**src/rtl/block_encode_dc_coeff.sv**
```systemverilog
// Serialises one DC coefficient as an MSB-first bitstream: the dct_dc_size
// VLC (luma or chroma table), then the low Size bits of the adjusted differential.
// Handshake: a bit moves on any cycle where Data_Valid_O and Ready_I are both high.

`ifndef BLOCK_DECODE_LUMA_SEL
`define BLOCK_DECODE_LUMA_SEL 1'b1
`endif

module block_encode_dc_coeff #(
    parameter int unsigned MAX_SIZE = 11
) (
    input  logic        clock,
    input  logic        resetn,
    input  logic        Start_I,
    input  logic        Luma_Chroma_Sel_I,
    input  logic [3:0]  Size_I,
    input  logic [11:0] Diff_I,
    input  logic        Ready_I,
    output logic        Data_Out_O,
    output logic        Data_Valid_O,
    output logic        Busy_O,
    output logic        Done_O,
    output logic        Error_O
);

    typedef enum logic [1:0] {StIdle, StSizeCode, StDiff, StDone} state_e;

    state_e      state_q, state_d;
    logic [9:0]  code_sr_q, code_sr_d;
    logic [10:0] diff_sr_q, diff_sr_d;
    logic [3:0]  cnt_q, cnt_d;
    logic [3:0]  size_q, size_d;
    logic        data_out_q, data_out_d;
    logic        valid_q, valid_d;
    logic        busy_q, busy_d;
    logic        done_q, done_d;
    logic        error_q, error_d;

    logic [3:0]  tbl_len;
    logic [9:0]  tbl_code;
    logic [9:0]  code_aligned;
    logic [10:0] diff_adj;
    logic [10:0] diff_aligned;
    logic        size_bad;
    logic        xfer;

    // VLC lookup for the requested size; codes are right-aligned with their length.
    always_comb begin
        tbl_len  = 4'd2;
        tbl_code = 10'd0;
        if (Luma_Chroma_Sel_I == `BLOCK_DECODE_LUMA_SEL) begin
            case (Size_I)
                4'd0:    begin tbl_len = 4'd3; tbl_code = 10'd4;   end
                4'd1:    begin tbl_len = 4'd2; tbl_code = 10'd0;   end
                4'd2:    begin tbl_len = 4'd2; tbl_code = 10'd1;   end
                4'd3:    begin tbl_len = 4'd3; tbl_code = 10'd5;   end
                4'd4:    begin tbl_len = 4'd3; tbl_code = 10'd6;   end
                4'd5:    begin tbl_len = 4'd4; tbl_code = 10'd14;  end
                4'd6:    begin tbl_len = 4'd5; tbl_code = 10'd30;  end
                4'd7:    begin tbl_len = 4'd6; tbl_code = 10'd62;  end
                4'd8:    begin tbl_len = 4'd7; tbl_code = 10'd126; end
                4'd9:    begin tbl_len = 4'd8; tbl_code = 10'd254; end
                4'd10:   begin tbl_len = 4'd9; tbl_code = 10'd510; end
                4'd11:   begin tbl_len = 4'd9; tbl_code = 10'd511; end
                default: begin tbl_len = 4'd2; tbl_code = 10'd0;   end
            endcase
        end else begin
            case (Size_I)
                4'd0:    begin tbl_len = 4'd2;  tbl_code = 10'd0;    end
                4'd1:    begin tbl_len = 4'd2;  tbl_code = 10'd1;    end
                4'd2:    begin tbl_len = 4'd2;  tbl_code = 10'd2;    end
                4'd3:    begin tbl_len = 4'd3;  tbl_code = 10'd6;    end
                4'd4:    begin tbl_len = 4'd4;  tbl_code = 10'd14;   end
                4'd5:    begin tbl_len = 4'd5;  tbl_code = 10'd30;   end
                4'd6:    begin tbl_len = 4'd6;  tbl_code = 10'd62;   end
                4'd7:    begin tbl_len = 4'd7;  tbl_code = 10'd126;  end
                4'd8:    begin tbl_len = 4'd8;  tbl_code = 10'd254;  end
                4'd9:    begin tbl_len = 4'd9;  tbl_code = 10'd510;  end
                4'd10:   begin tbl_len = 4'd10; tbl_code = 10'd1022; end
                4'd11:   begin tbl_len = 4'd10; tbl_code = 10'd1023; end
                default: begin tbl_len = 4'd2;  tbl_code = 10'd0;    end
            endcase
        end
    end

    // Operand shaping at capture: left-align the code; negative diffs use diff-1,
    // and left-aligning the low Size bits drops everything above them.
    always_comb begin
        code_aligned = tbl_code << (4'd10 - tbl_len);
        diff_adj     = Diff_I[10:0] - {10'd0, Diff_I[11]};
        diff_aligned = diff_adj << (4'd11 - Size_I);
        size_bad     = 32'(Size_I) > MAX_SIZE;
        xfer         = valid_q & Ready_I;
    end

    // Next-state and next-output logic; outputs are registered from these values.
    always_comb begin
        state_d    = state_q;
        code_sr_d  = code_sr_q;
        diff_sr_d  = diff_sr_q;
        cnt_d      = cnt_q;
        size_d     = size_q;
        data_out_d = data_out_q;
        valid_d    = valid_q;
        busy_d     = busy_q;
        done_d     = 1'b0;
        error_d    = 1'b0;
        case (state_q)
            StIdle: begin
                valid_d = 1'b0;
                busy_d  = 1'b0;
                if (Start_I) begin
                    if (size_bad) begin
                        error_d = 1'b1;
                    end else begin
                        state_d    = StSizeCode;
                        code_sr_d  = code_aligned;
                        diff_sr_d  = diff_aligned;
                        cnt_d      = tbl_len;
                        size_d     = Size_I;
                        data_out_d = code_aligned[9];
                        valid_d    = 1'b1;
                        busy_d     = 1'b1;
                    end
                end
            end
            StSizeCode: begin
                if (xfer) begin
                    if (cnt_q > 4'd1) begin
                        code_sr_d  = code_sr_q << 1;
                        cnt_d      = cnt_q - 4'd1;
                        data_out_d = code_sr_q[8];
                    end else if (size_q != 4'd0) begin
                        state_d    = StDiff;
                        cnt_d      = size_q;
                        data_out_d = diff_sr_q[10];
                    end else begin
                        state_d = StDone;
                        cnt_d   = 4'd0;
                        valid_d = 1'b0;
                        done_d  = 1'b1;
                    end
                end
            end
            StDiff: begin
                if (xfer) begin
                    if (cnt_q > 4'd1) begin
                        diff_sr_d  = diff_sr_q << 1;
                        cnt_d      = cnt_q - 4'd1;
                        data_out_d = diff_sr_q[9];
                    end else begin
                        state_d = StDone;
                        cnt_d   = 4'd0;
                        valid_d = 1'b0;
                        done_d  = 1'b1;
                    end
                end
            end
            StDone: begin
                state_d = StIdle;
                busy_d  = 1'b0;
                valid_d = 1'b0;
            end
            default: begin
                state_d = StIdle;
                valid_d = 1'b0;
                busy_d  = 1'b0;
            end
        endcase
    end

    // State, datapath and output registers with asynchronous clear.
    always_ff @(posedge clock or negedge resetn) begin
        if (!resetn) begin
            state_q    <= StIdle;
            code_sr_q  <= 10'd0;
            diff_sr_q  <= 11'd0;
            cnt_q      <= 4'd0;
            size_q     <= 4'd0;
            data_out_q <= 1'b0;
            valid_q    <= 1'b0;
            busy_q     <= 1'b0;
            done_q     <= 1'b0;
            error_q    <= 1'b0;
        end else begin
            state_q    <= state_d;
            code_sr_q  <= code_sr_d;
            diff_sr_q  <= diff_sr_d;
            cnt_q      <= cnt_d;
            size_q     <= size_d;
            data_out_q <= data_out_d;
            valid_q    <= valid_d;
            busy_q     <= busy_d;
            done_q     <= done_d;
            error_q    <= error_d;
        end
    end

    assign Data_Out_O   = data_out_q;
    assign Data_Valid_O = valid_q;
    assign Busy_O       = busy_q;
    assign Done_O       = done_q;
    assign Error_O      = error_q;

endmodule

```
**config.mk**
```make
export PLATFORM = asap7
export DESIGN_NAME = block_encode_dc_coeff
export DESIGN_NICKNAME = d
export VERILOG_FILES = /design/src/rtl/block_encode_dc_coeff.sv
export SDC_FILE = /design/constraint.sdc
export NUM_CORES = 1
export LEC_CHECK = 0
export BUFFER_PORTS_ARGS = -buffer_cell BUFx2_ASAP7_75t_R
export CAP_MARGIN = 15
export CORE_ASPECT_RATIO = 1.5
export CORE_MARGIN = 1.2
export CORE_UTILIZATION = 61
export CORNER = BC
export CTS_CLUSTER_DIAMETER = 50
export DETAILED_ROUTE_END_ITERATION = 10
export GPL_ROUTABILITY_DRIVEN = 0
export HOLD_SLACK_MARGIN = 3.0
export PLACE_DENSITY_LB_ADDON = 0.2
export SLEW_MARGIN = 20
export SYNTH_ARGS = -nofsm -noshare
export SYNTH_HDL_FRONTEND = slang
export SYNTH_SLANG_ARGS = --single-unit
```
**constraint.sdc**
```tcl
# times in ps, capacitances in fF
create_clock -name clock -period 250 [get_ports clock]
set_input_delay 50 -clock clock [delete_from_list [all_inputs] [get_ports clock]]
set_output_delay 50 -clock clock [all_outputs]
set_load 5 [all_outputs]
```
==> results.yml, run 1 <==
run_status:
  status: "completed"
routing:
  drt_iter0_markers: 112
  via_per_inst: 7.38
  final_antenna_net_count: 0
  drc: 0
  wl_m4_um: 75
  wl_per_cell_um: 1.95
  m3_wirelength_um: 565
  drt_pass1_iterations: 4
  wl_m2_um: 282
  vias: 3563
  routed_wl_um: 944
pwr:
  power_density_mw_per_mm2: 22400
  ir_drop_mv: 5.67
  power.leakage_nw: 26.8
  power_mw: 1.11
setup_path:
  path_buf_inv: 0
  cp_slowest_stage_delay_ps: 61
  startpoint_type: "register"
  crit_family: "simple AND/OR/NAND/NOR gates"
  required_ps: 277
  end_kind: "register"
  path_cells: "AND3x1 > AND2x2 > AO21x1 > AND3x1 > AOI21x1 > OA31x2"
  crit_type: "register to register"
  cp_max_fo: 9
  r2r_slack_ps: 32
  cpMostUsedCell: "AND3x1"
  crit_arrival_ps: 245
  cpMaxStageDelayCell: "DFFASRHQNx1"
grt:
  grtUsageTotal_pct: 9.89
  grt_max_degree: 36
  grt_first_pass_wirelength_um: 1530
  grt_pass1_vias: 3269
  grt_overflow: 0
final_layout:
  stdcell_area_um2: 49.4
  nNetsFinal: 429
  area_growth_syn_to_layout_pct: 14.7
  layout-drive-gt1-share_pct: 32.5
  n_antenna_cell: 0
floorplan:
  core_area_um2: 68.0
  num_io_pins: 26
  die_h_um: 12.7
  num_rows: 37
  die_w_um: 9.26
  dieArea_um2: 118
  start_util_pct: 63.4
yosys:
  ys.flop_type: "DFFASRHQNx1"
  synthArstFlopShare_pct: 100
  synth_warnings: 1
  synth_area_leaders: "DFFASRHQNx1, AO21x1, OA211x2"
  yosysMostFrequentCell: "AO21x1"
  ys_seq_area_share_pct: 30.8
  synth.avg_cell_area_um2: 0.125
  synthCells: 345
  ys_ff_latch: 35
  synth.largest_area_cell: "DFFASRHQNx1"
  synth_cell_types: 38
  syn_area_um2: 43.1
  synth_top_area_share_pct: 30.8
  synthTopCellsByCount: "AO21x1, DFFASRHQNx1, INVx1, OR3x1"
cts:
  path_clk_slew_ps: 24
  numCtsBuffers: 5
  cts_tree: "done"
  clock_latency_ps: 39
  cts_resized: 0
  h-tree-depth: 2
  cts_buffer_depth: 2
  cts-root-buf: "BUFx2"
  hold_buffers: 0
  cts_setup_buffers: 0
  clock_sinks: 35
place:
  dpl_cell_area_um2: 48.7
  hpwl_um: 747
  port_buffers: 25
timing:
  drv_slew: 0
  setup_viol: 0
  worstMarginPinSlew_ps: 118
  post-route-period-util_pct: 87.2
  setup_tns_ps: 0
  period_minus_slack_ps: 218
  finalHoldViolCount: 0
  skew_ps: 3.11
  max_freq_ghz: 4.59
  slew_headroom_pct: 63.0
  rsz0062_at_grt: "no"
job:
  maxCapViolCount: 0
hold_path:
  hp-class: "input port to asynchronous set/reset pin"
==> cell usage in the layout (no fill, tap or decap), drive strengths merged, types with 3 or more instances in the layout <==
cell       count
BUF           54
AO21          42
DFFASRHQN     35
TIEHI         35
INV           32
OR3           25
NAND2         23
OA211         23
OA21          22
AND3          17
AND2          14
OAI21         10
AOI21         10
OR4           10
OR2            9
NOR2           6
AND4           6
AOI211         5
AO32           5
XNOR2          5
AO221          4
NAND3          3
AOI22          3
OAI22          3
==> sequential cells by signal (all words and copies together), names as in the netlist <==
register      flops
diff_sr_q        11
code_sr_q         9
cnt_q             4
size_q            4
state_q           2
Busy_O            1
Data_Out_O        1
Data_Valid_O      1
Done_O            1
Error_O           1
==> power breakdown <==
part           switching (mW)  internal [mW]
registers              0.0871          0.338
clock network          0.0706         0.0640
logic                   0.277          0.272
total                   0.435          0.673
==> layout make-up <==
class / instances / area (um2)
multi-input combinational: 253 / 26.5
fill: 403 / 18.6
sequential: 35 / 13.3
timing repair buffer: 46 / 3.83
tap: 74 / 2.16
tie: 35 / 1.53
inverter: 32 / 1.40
clock buffer: 8 / 0.744
==> cells by family after synthesis <==
kind of cell	share of synthesized area [%]
other cells	0.102
xor+xnor	2.27
compound gates	34.0
simple gates	25.2
buf+inv	7.68
flops	30.8
==> metal layers <==
| layer | up-vias | global-route usage, % | part of all wire [%] |
|---|---|---|---|
| M1 | 1338 | - | - |
| M2 | 1975 | 18.0 | 30 |
| M3 | 228 | 24.6 | 60 |
| M4 | 22 | 2.06 | 7.9 |
| M5 | 0 | 2.45 | 2.1 |
| M6 | 0 | 0 | 0 |
| M7 | - | 0 | 0 |
==> stage by stage <==
step                      worst slack (ps)  hold slack [ps]  cells  util (%)
after floorplan                       12.4             33.1    379         -
after global placement                4.81             37.8    475      71.6
after detailed placement              2.85             38.1    475      71.6
after CTS                             33.7             28.3    483      72.7
after global routing                  28.8             27.3    483      72.7
final                                 32.1             27.1    483      72.7
==> worst paths after layout <==
path	start	endpoint	cells after the start
setup / recovery	state_q[1]	diff_sr_q[10]	6
hold / removal	resetn	code_sr_q[0]	1
setup reg to reg	state_q[1]	diff_sr_q[10]	6
hold reg to reg	diff_sr_q[0]	diff_sr_q[0]	1
max in group asynchronous	resetn	size_q[0]	1
min in group clock	Size_I[2]	size_q[2]	2
Note: power is estimated with default switching activity, not from simulation.
==> run 2: changes to the inputs <==
--- a/config.mk
+++ b/config.mk
@@ -5,6 +5,7 @@
 export SDC_FILE = /design/constraint.sdc
 export NUM_CORES = 1
 export LEC_CHECK = 0
+export ABC_CLOCK_PERIOD_IN_PS = 250
 export BUFFER_PORTS_ARGS = -buffer_cell BUFx2_ASAP7_75t_R
 export CAP_MARGIN = 15
 export CORE_ASPECT_RATIO = 1.5
@@ -15,7 +16,7 @@
 export DETAILED_ROUTE_END_ITERATION = 10
 export GPL_ROUTABILITY_DRIVEN = 0
 export HOLD_SLACK_MARGIN = 3.0
-export PLACE_DENSITY_LB_ADDON = 0.2
+export PLACE_DENSITY = 0.94
 export SLEW_MARGIN = 20
 export SYNTH_ARGS = -nofsm -noshare
 export SYNTH_HDL_FRONTEND = slang
==> results.yml, run 2 (same netlist as run 1, synthesis figures left out) <==
cts:
  h-tree-depth: 2
  clock_sinks: 35
  hold_buffers: 0
  cts_setup_buffers: 0
  numCtsBuffers: 5
  cts_resized: 0
  path_clk_slew_ps: 25
  cts-root-buf: "BUFx2"
  cts_buffer_depth: 2
  clock_latency_ps: 39
  cts_tree: "done"
place:
  placed_cells: 474
  hpwl_um: 710
  port_buffers: 25
setup_path:
  path_buf_inv: 1
  r2r_end: "Data_Out_O"
  startpoint_type: "register"
  r2r_slack_ps: 26
  cpMaxStageDelayCell: "DFFASRHQNx1"
  required_ps: 276
  endpoint: "Data_Out_O"
  r2r_cells: 7
  path_cells: "INVx1 > NAND2x1 > AND2x2 > OA21x2 > AO21x1 > NAND2x1 > OA21x2"
  path_depth: 7
  setup.worst_path.start: "state_q[0]"
  crit_type: "register to register"
  cp_max_fo: 11
  cp_slowest_stage_delay_ps: 64
  r2r_start: "state_q[0]"
  crit_arrival_ps: 249
  crit_family: "compound AO/OA/AOI/OAI gates"
  end_kind: "register"
final_layout:
  n_antenna_cell: 0
  mostFrequentLayoutCell: "AO21x1"
  postLayoutCoreUtil_pct: 72.5
  layout.cells.non_filler: 482
  nNetsFinal: 428
  regMostFlops: "diff_sr_q"
  area_growth_syn_to_layout_pct: 14.4
  reg_top3: "diff_sr_q x11, code_sr_q x9"
  layout-drive-gt1-share_pct: 32.4
  final_cell_mix: "AO21x1, DFFASRHQNx1, TIEHIx1"
  largest_reg_flops: 11
routing:
  m3_wirelength_um: 513
  via_per_inst: 7.26
  wl_m2_um: 272
  routed_wl_um: 903
  final_antenna_net_count: 0
  wl_per_cell_um: 1.87
  vias: 3499
  wl_m4_um: 96
  drt_pass1_iterations: 4
  drt_iter0_markers: 75
  drc: 0
floorplan:
  dieArea_um2: 118
  die_h_um: 12.7
  start_util_pct: 63.4
  num_rows: 37
  core_area_um2: 68.0
  die_w_um: 9.26
  num_io_pins: 26
timing:
  skew_ps: 3.55
  setup_tns_ps: 0
  slew_headroom_pct: 62.9
  rsz0062_at_grt: "no"
  finalHoldViolCount: 0
  max_freq_ghz: 4.47
  period_minus_slack_ps: 224
  drv_slew: 0
  hold_slack_ps: 25.6
  post-route-period-util_pct: 89.5
  setup_viol: 0
  worstMarginPinSlew_ps: 119
hold_path:
  hp-class: "input port to asynchronous set/reset pin"
run_status:
  status: "completed"
pwr:
  ir_drop_mv: 4.53
  power_mw: 1.11
  power.leakage_nw: 26.6
  power_density_mw_per_mm2: 22500
grt:
  grt_max_degree: 36
  grt_pass1_vias: 3287
  grt_first_pass_wirelength_um: 1500
  grtUsageTotal_pct: 9.62
  grt_overflow: 0
job:
  maxCapViolCount: 0
## run 2: cell types whose count changed in the layout (fill, tap and decap cells not counted)
cell and delta:
BUFx3 -1
## run 2: final cells by class
type	count	area, um2
Clock buffer	8	0.744
Fill cell	350	18.7
Inverter	32	1.40
Multi-Input combinational cell	253	26.5
Sequential cell	35	13.3
Tap cell	74	2.16
Tie cell	35	1.53
Timing Repair Buffer	45	3.75
## run 2: per-layer routing
metal	GRT usage, %	vias up	share of wire, %
M1	-	1336	-
M2	18.4	1893	30
M3	22.5	247	57
M4	2.47	23	11
M5	2.90	0	2.4
M6	0	0	0
M7	0	-	0
## run 2: worst min-delay path by stage
| stage | from | to | slack (ps) | cells past startpoint |
|---|---|---|---|---|
| floorplan | resetn | Busy_O | 33 | 0 |
| global placement | code_sr_q[1] | code_sr_q[1] | 38 | 1 |
| detailed placement | diff_sr_q[4] | diff_sr_q[4] | 38 | 1 |
| CTS | resetn | code_sr_q[6] | 28 | 1 |
| global route | resetn | code_sr_q[0] | 28 | 1 |
| finish | resetn | code_sr_q[6] | 26 | 1 |
## run 2: power breakdown
group          internal [mW]  switching [mW]  leakage [nW]
clock                 0.0639          0.0699         0.533
combinational          0.270           0.277          22.0
sequential             0.338          0.0901          4.05
## run 2: stage by stage
step / setup WS [ps] / area [um2]
after floorplan: 12.4 / 44.6
after global placement: 5.15 / 48.6
after detailed placement: 2.19 / 48.6
after CTS: 29.0 / 49.3
after global routing: 19.2 / 49.3
final: 26.2 / 49.3
==> run 3: changes to the inputs <==
--- a/config.mk
+++ b/config.mk
@@ -5,6 +5,7 @@
 export SDC_FILE = /design/constraint.sdc
 export NUM_CORES = 1
 export LEC_CHECK = 0
+export ABC_AREA = 1
 export ABC_CLOCK_PERIOD_IN_PS = 250
 export BUFFER_PORTS_ARGS = -buffer_cell BUFx2_ASAP7_75t_R
 export CAP_MARGIN = 15
@@ -12,11 +13,12 @@
 export CORE_MARGIN = 1.2
 export CORE_UTILIZATION = 61
 export CORNER = BC
+export CTS_BUF_LIST = BUFx4_ASAP7_75t_R BUFx8_ASAP7_75t_R BUFx16f_ASAP7_75t_R
 export CTS_CLUSTER_DIAMETER = 50
 export DETAILED_ROUTE_END_ITERATION = 10
 export GPL_ROUTABILITY_DRIVEN = 0
 export HOLD_SLACK_MARGIN = 3.0
-export PLACE_DENSITY = 0.94
+export PLACE_DENSITY = 0.93
 export SLEW_MARGIN = 20
 export SYNTH_ARGS = -nofsm -noshare
 export SYNTH_HDL_FRONTEND = slang
==> results.yml, run 3 <==
timing:
  setup_tns_ps: 0
  rsz0062_at_grt: "no"
  fin_ws_ps: 17.0
  period_minus_slack_ps: 233
  post-route-period-util_pct: 93.2
  slew_headroom_pct: 65.0
  max_freq_ghz: 4.29
  setup_viol: 0
  drv_slew: 0
  hold_slack_ps: 24.9
  skew_ps: 3.07
  worstMarginPinSlew_ps: 112
  finalHoldViolCount: 0
floorplan:
  core_area_um2: 72.0
  start_util_pct: 64.2
  die_w_um: 9.51
  num_io_pins: 26
  dieArea_um2: 124
  die_h_um: 13.1
  num_rows: 38
setup_path:
  r2r_slack_ps: 17
  cp_slowest_stage_delay_ps: 66
  crit_arrival_ps: 261
  cpMaxStageDelayCell: "DFFASRHQNx1"
  r2r_start: "state_q[1]"
  cpMostUsedCell: "INVx2"
  path_buf_inv: 3
  setup.worst_path.start: "state_q[1]"
  crit_type: "register to register"
  required_ps: 278
  cp_max_fo: 8
  startpoint_type: "register"
  path_cells: "NAND2x2 > INVx2 > NOR2x2 > INVx2 > AO21x2 > INVx2 > AO21x1 > AOI211x1 > AOI21x1"
  crit_family: "compound AO/OA/AOI/OAI gates"
  end_kind: "register"
place:
  place_ws_ps: 13.0
  dpl_cell_area_um2: 51.8
  placed_cells: 512
  hpwl_um: 762
  port_buffers: 25
routing:
  final_antenna_net_count: 0
  top_layer_used: "M5"
  wl_per_cell_um: 1.71
  drt_iter0_markers: 65
  wl_m2_um: 247
  drt_pass1_iterations: 4
  vias: 3343
  wl_m4_um: 59
  via_per_inst: 6.43
  m3_wirelength_um: 536
  routed_wl_um: 891
  drc: 0
yosys:
  synth_area_leaders: "DFFASRHQNx1, NOR2x1, NAND2x1"
  ys_ff_latch: 35
  synthTopCellsByCount: "INVx1, NOR2x1, NAND2x1, DFFASRHQNx1, AO21x1"
  synth_cell_types: 42
  synthArstFlopShare_pct: 100
  synthCells: 373
  ys_seq_area_share_pct: 28.7
  ys.flop_type: "DFFASRHQNx1"
  synth.avg_cell_area_um2: 0.124
  synth.largest_area_cell: "DFFASRHQNx1"
  synth_warnings: 1
  synth_top_area_share_pct: 28.7
  syn_area_um2: 46.3
pwr:
  sequentialPowerShare_pct: 32.0
  internal_power_uw: 731
  p_sw_share_pct: 43.8
  power.leakage_nw: 27.4
  clock_power_share_pct: 10.3
  power_density_mw_per_mm2: 24700
  ir_drop_mv: 7.00
  p_sw_uw: 570
  power_mw: 1.30
  comb_power_share_pct: 57.7
cts:
  cts_tree: "done"
  clock_sinks: 35
  cts-root-buf: "BUFx4"
  cts_setup_buffers: 0
  hold_buffers: 0
  cts_buffer_depth: 2
  cts_resized: 0
  clock_latency_ps: 42
  h-tree-depth: 2
  numCtsBuffers: 5
  path_clk_slew_ps: 19
grt:
  grt_max_degree: 36
  grtUsageTotal_pct: 9.31
  grt_overflow: 0
  grt_first_pass_wirelength_um: 1470
  grt_pass1_vias: 3352
final_layout:
  stdcell_area_um2: 52.6
  area_growth_syn_to_layout_pct: 13.6
  layout.cells.non_filler: 520
  layout-drive-gt1-share_pct: 28.2
  regMostFlops: "diff_sr_q"
  largest_reg_flops: 11
  final_cell_mix: "INVx1, NOR2x1, NAND2x1"
  reg_top3: "diff_sr_q x11, code_sr_q x9"
  n_antenna_cell: 0
  nNetsFinal: 464
  postLayoutCoreUtil_pct: 73.0
run_status:
  status: "completed"
hold_path:
  hp-class: "input port to register"
  hp-start: "Start_I"
job:
  maxCapViolCount: 0
[run 3: cell count changes in the layout (fill, tap and decap cells not counted), sizes merged, moves of 6 or more]
cell   previous run  this run
NOR2              6        44
OA211            23         0
OR3              25         2
AOI21            10        26
NAND2            23        43
AO21             42        36
INV              32        57
OAI21            10        27
OR4              10         1
OR2               9         3
BUF              53        47
OA21             22        16
[run 3: metal layers]
metal / vias to the layer above / GRT usage [%]
M6: 0 / 0
M2: 1777 / 15.4
M4: 46 / 2.03
M7: - / 0
M3: 174 / 23.3
M5: 0 / 3.95
M1: 1346 / -
[run 3: power by group through the flow]
stage	registers [mW]	logic, mW	clock network [mW]
final	0.417	0.751	0.134
after global routing	0.422	0.781	0.140
after CTS	0.416	0.746	0.135
after detailed placement	0.422	0.743	0
after global placement	0.419	0.731	0
after floorplan	0.412	0.637	0
[run 3: worst paths after layout]
| check | to | cells after the start |
|---|---|---|
| worst max-delay path | Data_Out_O | 9 |
| worst min-delay path | size_q[3] | 2 |
| worst max register to register | Data_Out_O | 9 |
| worst min register to register | code_sr_q[6] | 1 |
| max in group asynchronous | diff_sr_q[7] | 1 |
| min in group asynchronous | Done_O | 1 |
[run 3: layout make-up]
class	count	area (um2)
inverters	54	2.73
repair buffers	42	3.31
clock inverters	3	0.233
well taps	76	2.22
tie cells	35	1.53
clock buffers	5	0.510
fillers	387	19.4
flip-flops and latches	35	13.3
multi-input cells	270	28.8
[run 3: kinds of logic (layout without fill, tap and decap cells)]
logic type / Yosys count / after routing / synth area share (%)
DFF: 35 / 35 / 28.7
other: 1 / 35 / 0.0945
AOI/OAI and AO/OA: 129 / 129 / 31.2
and+or+nand+nor: 133 / 133 / 28.2
buffers and inverters: 67 / 104 / 9.01
xor gates and xnor gates: 8 / 8 / 2.84
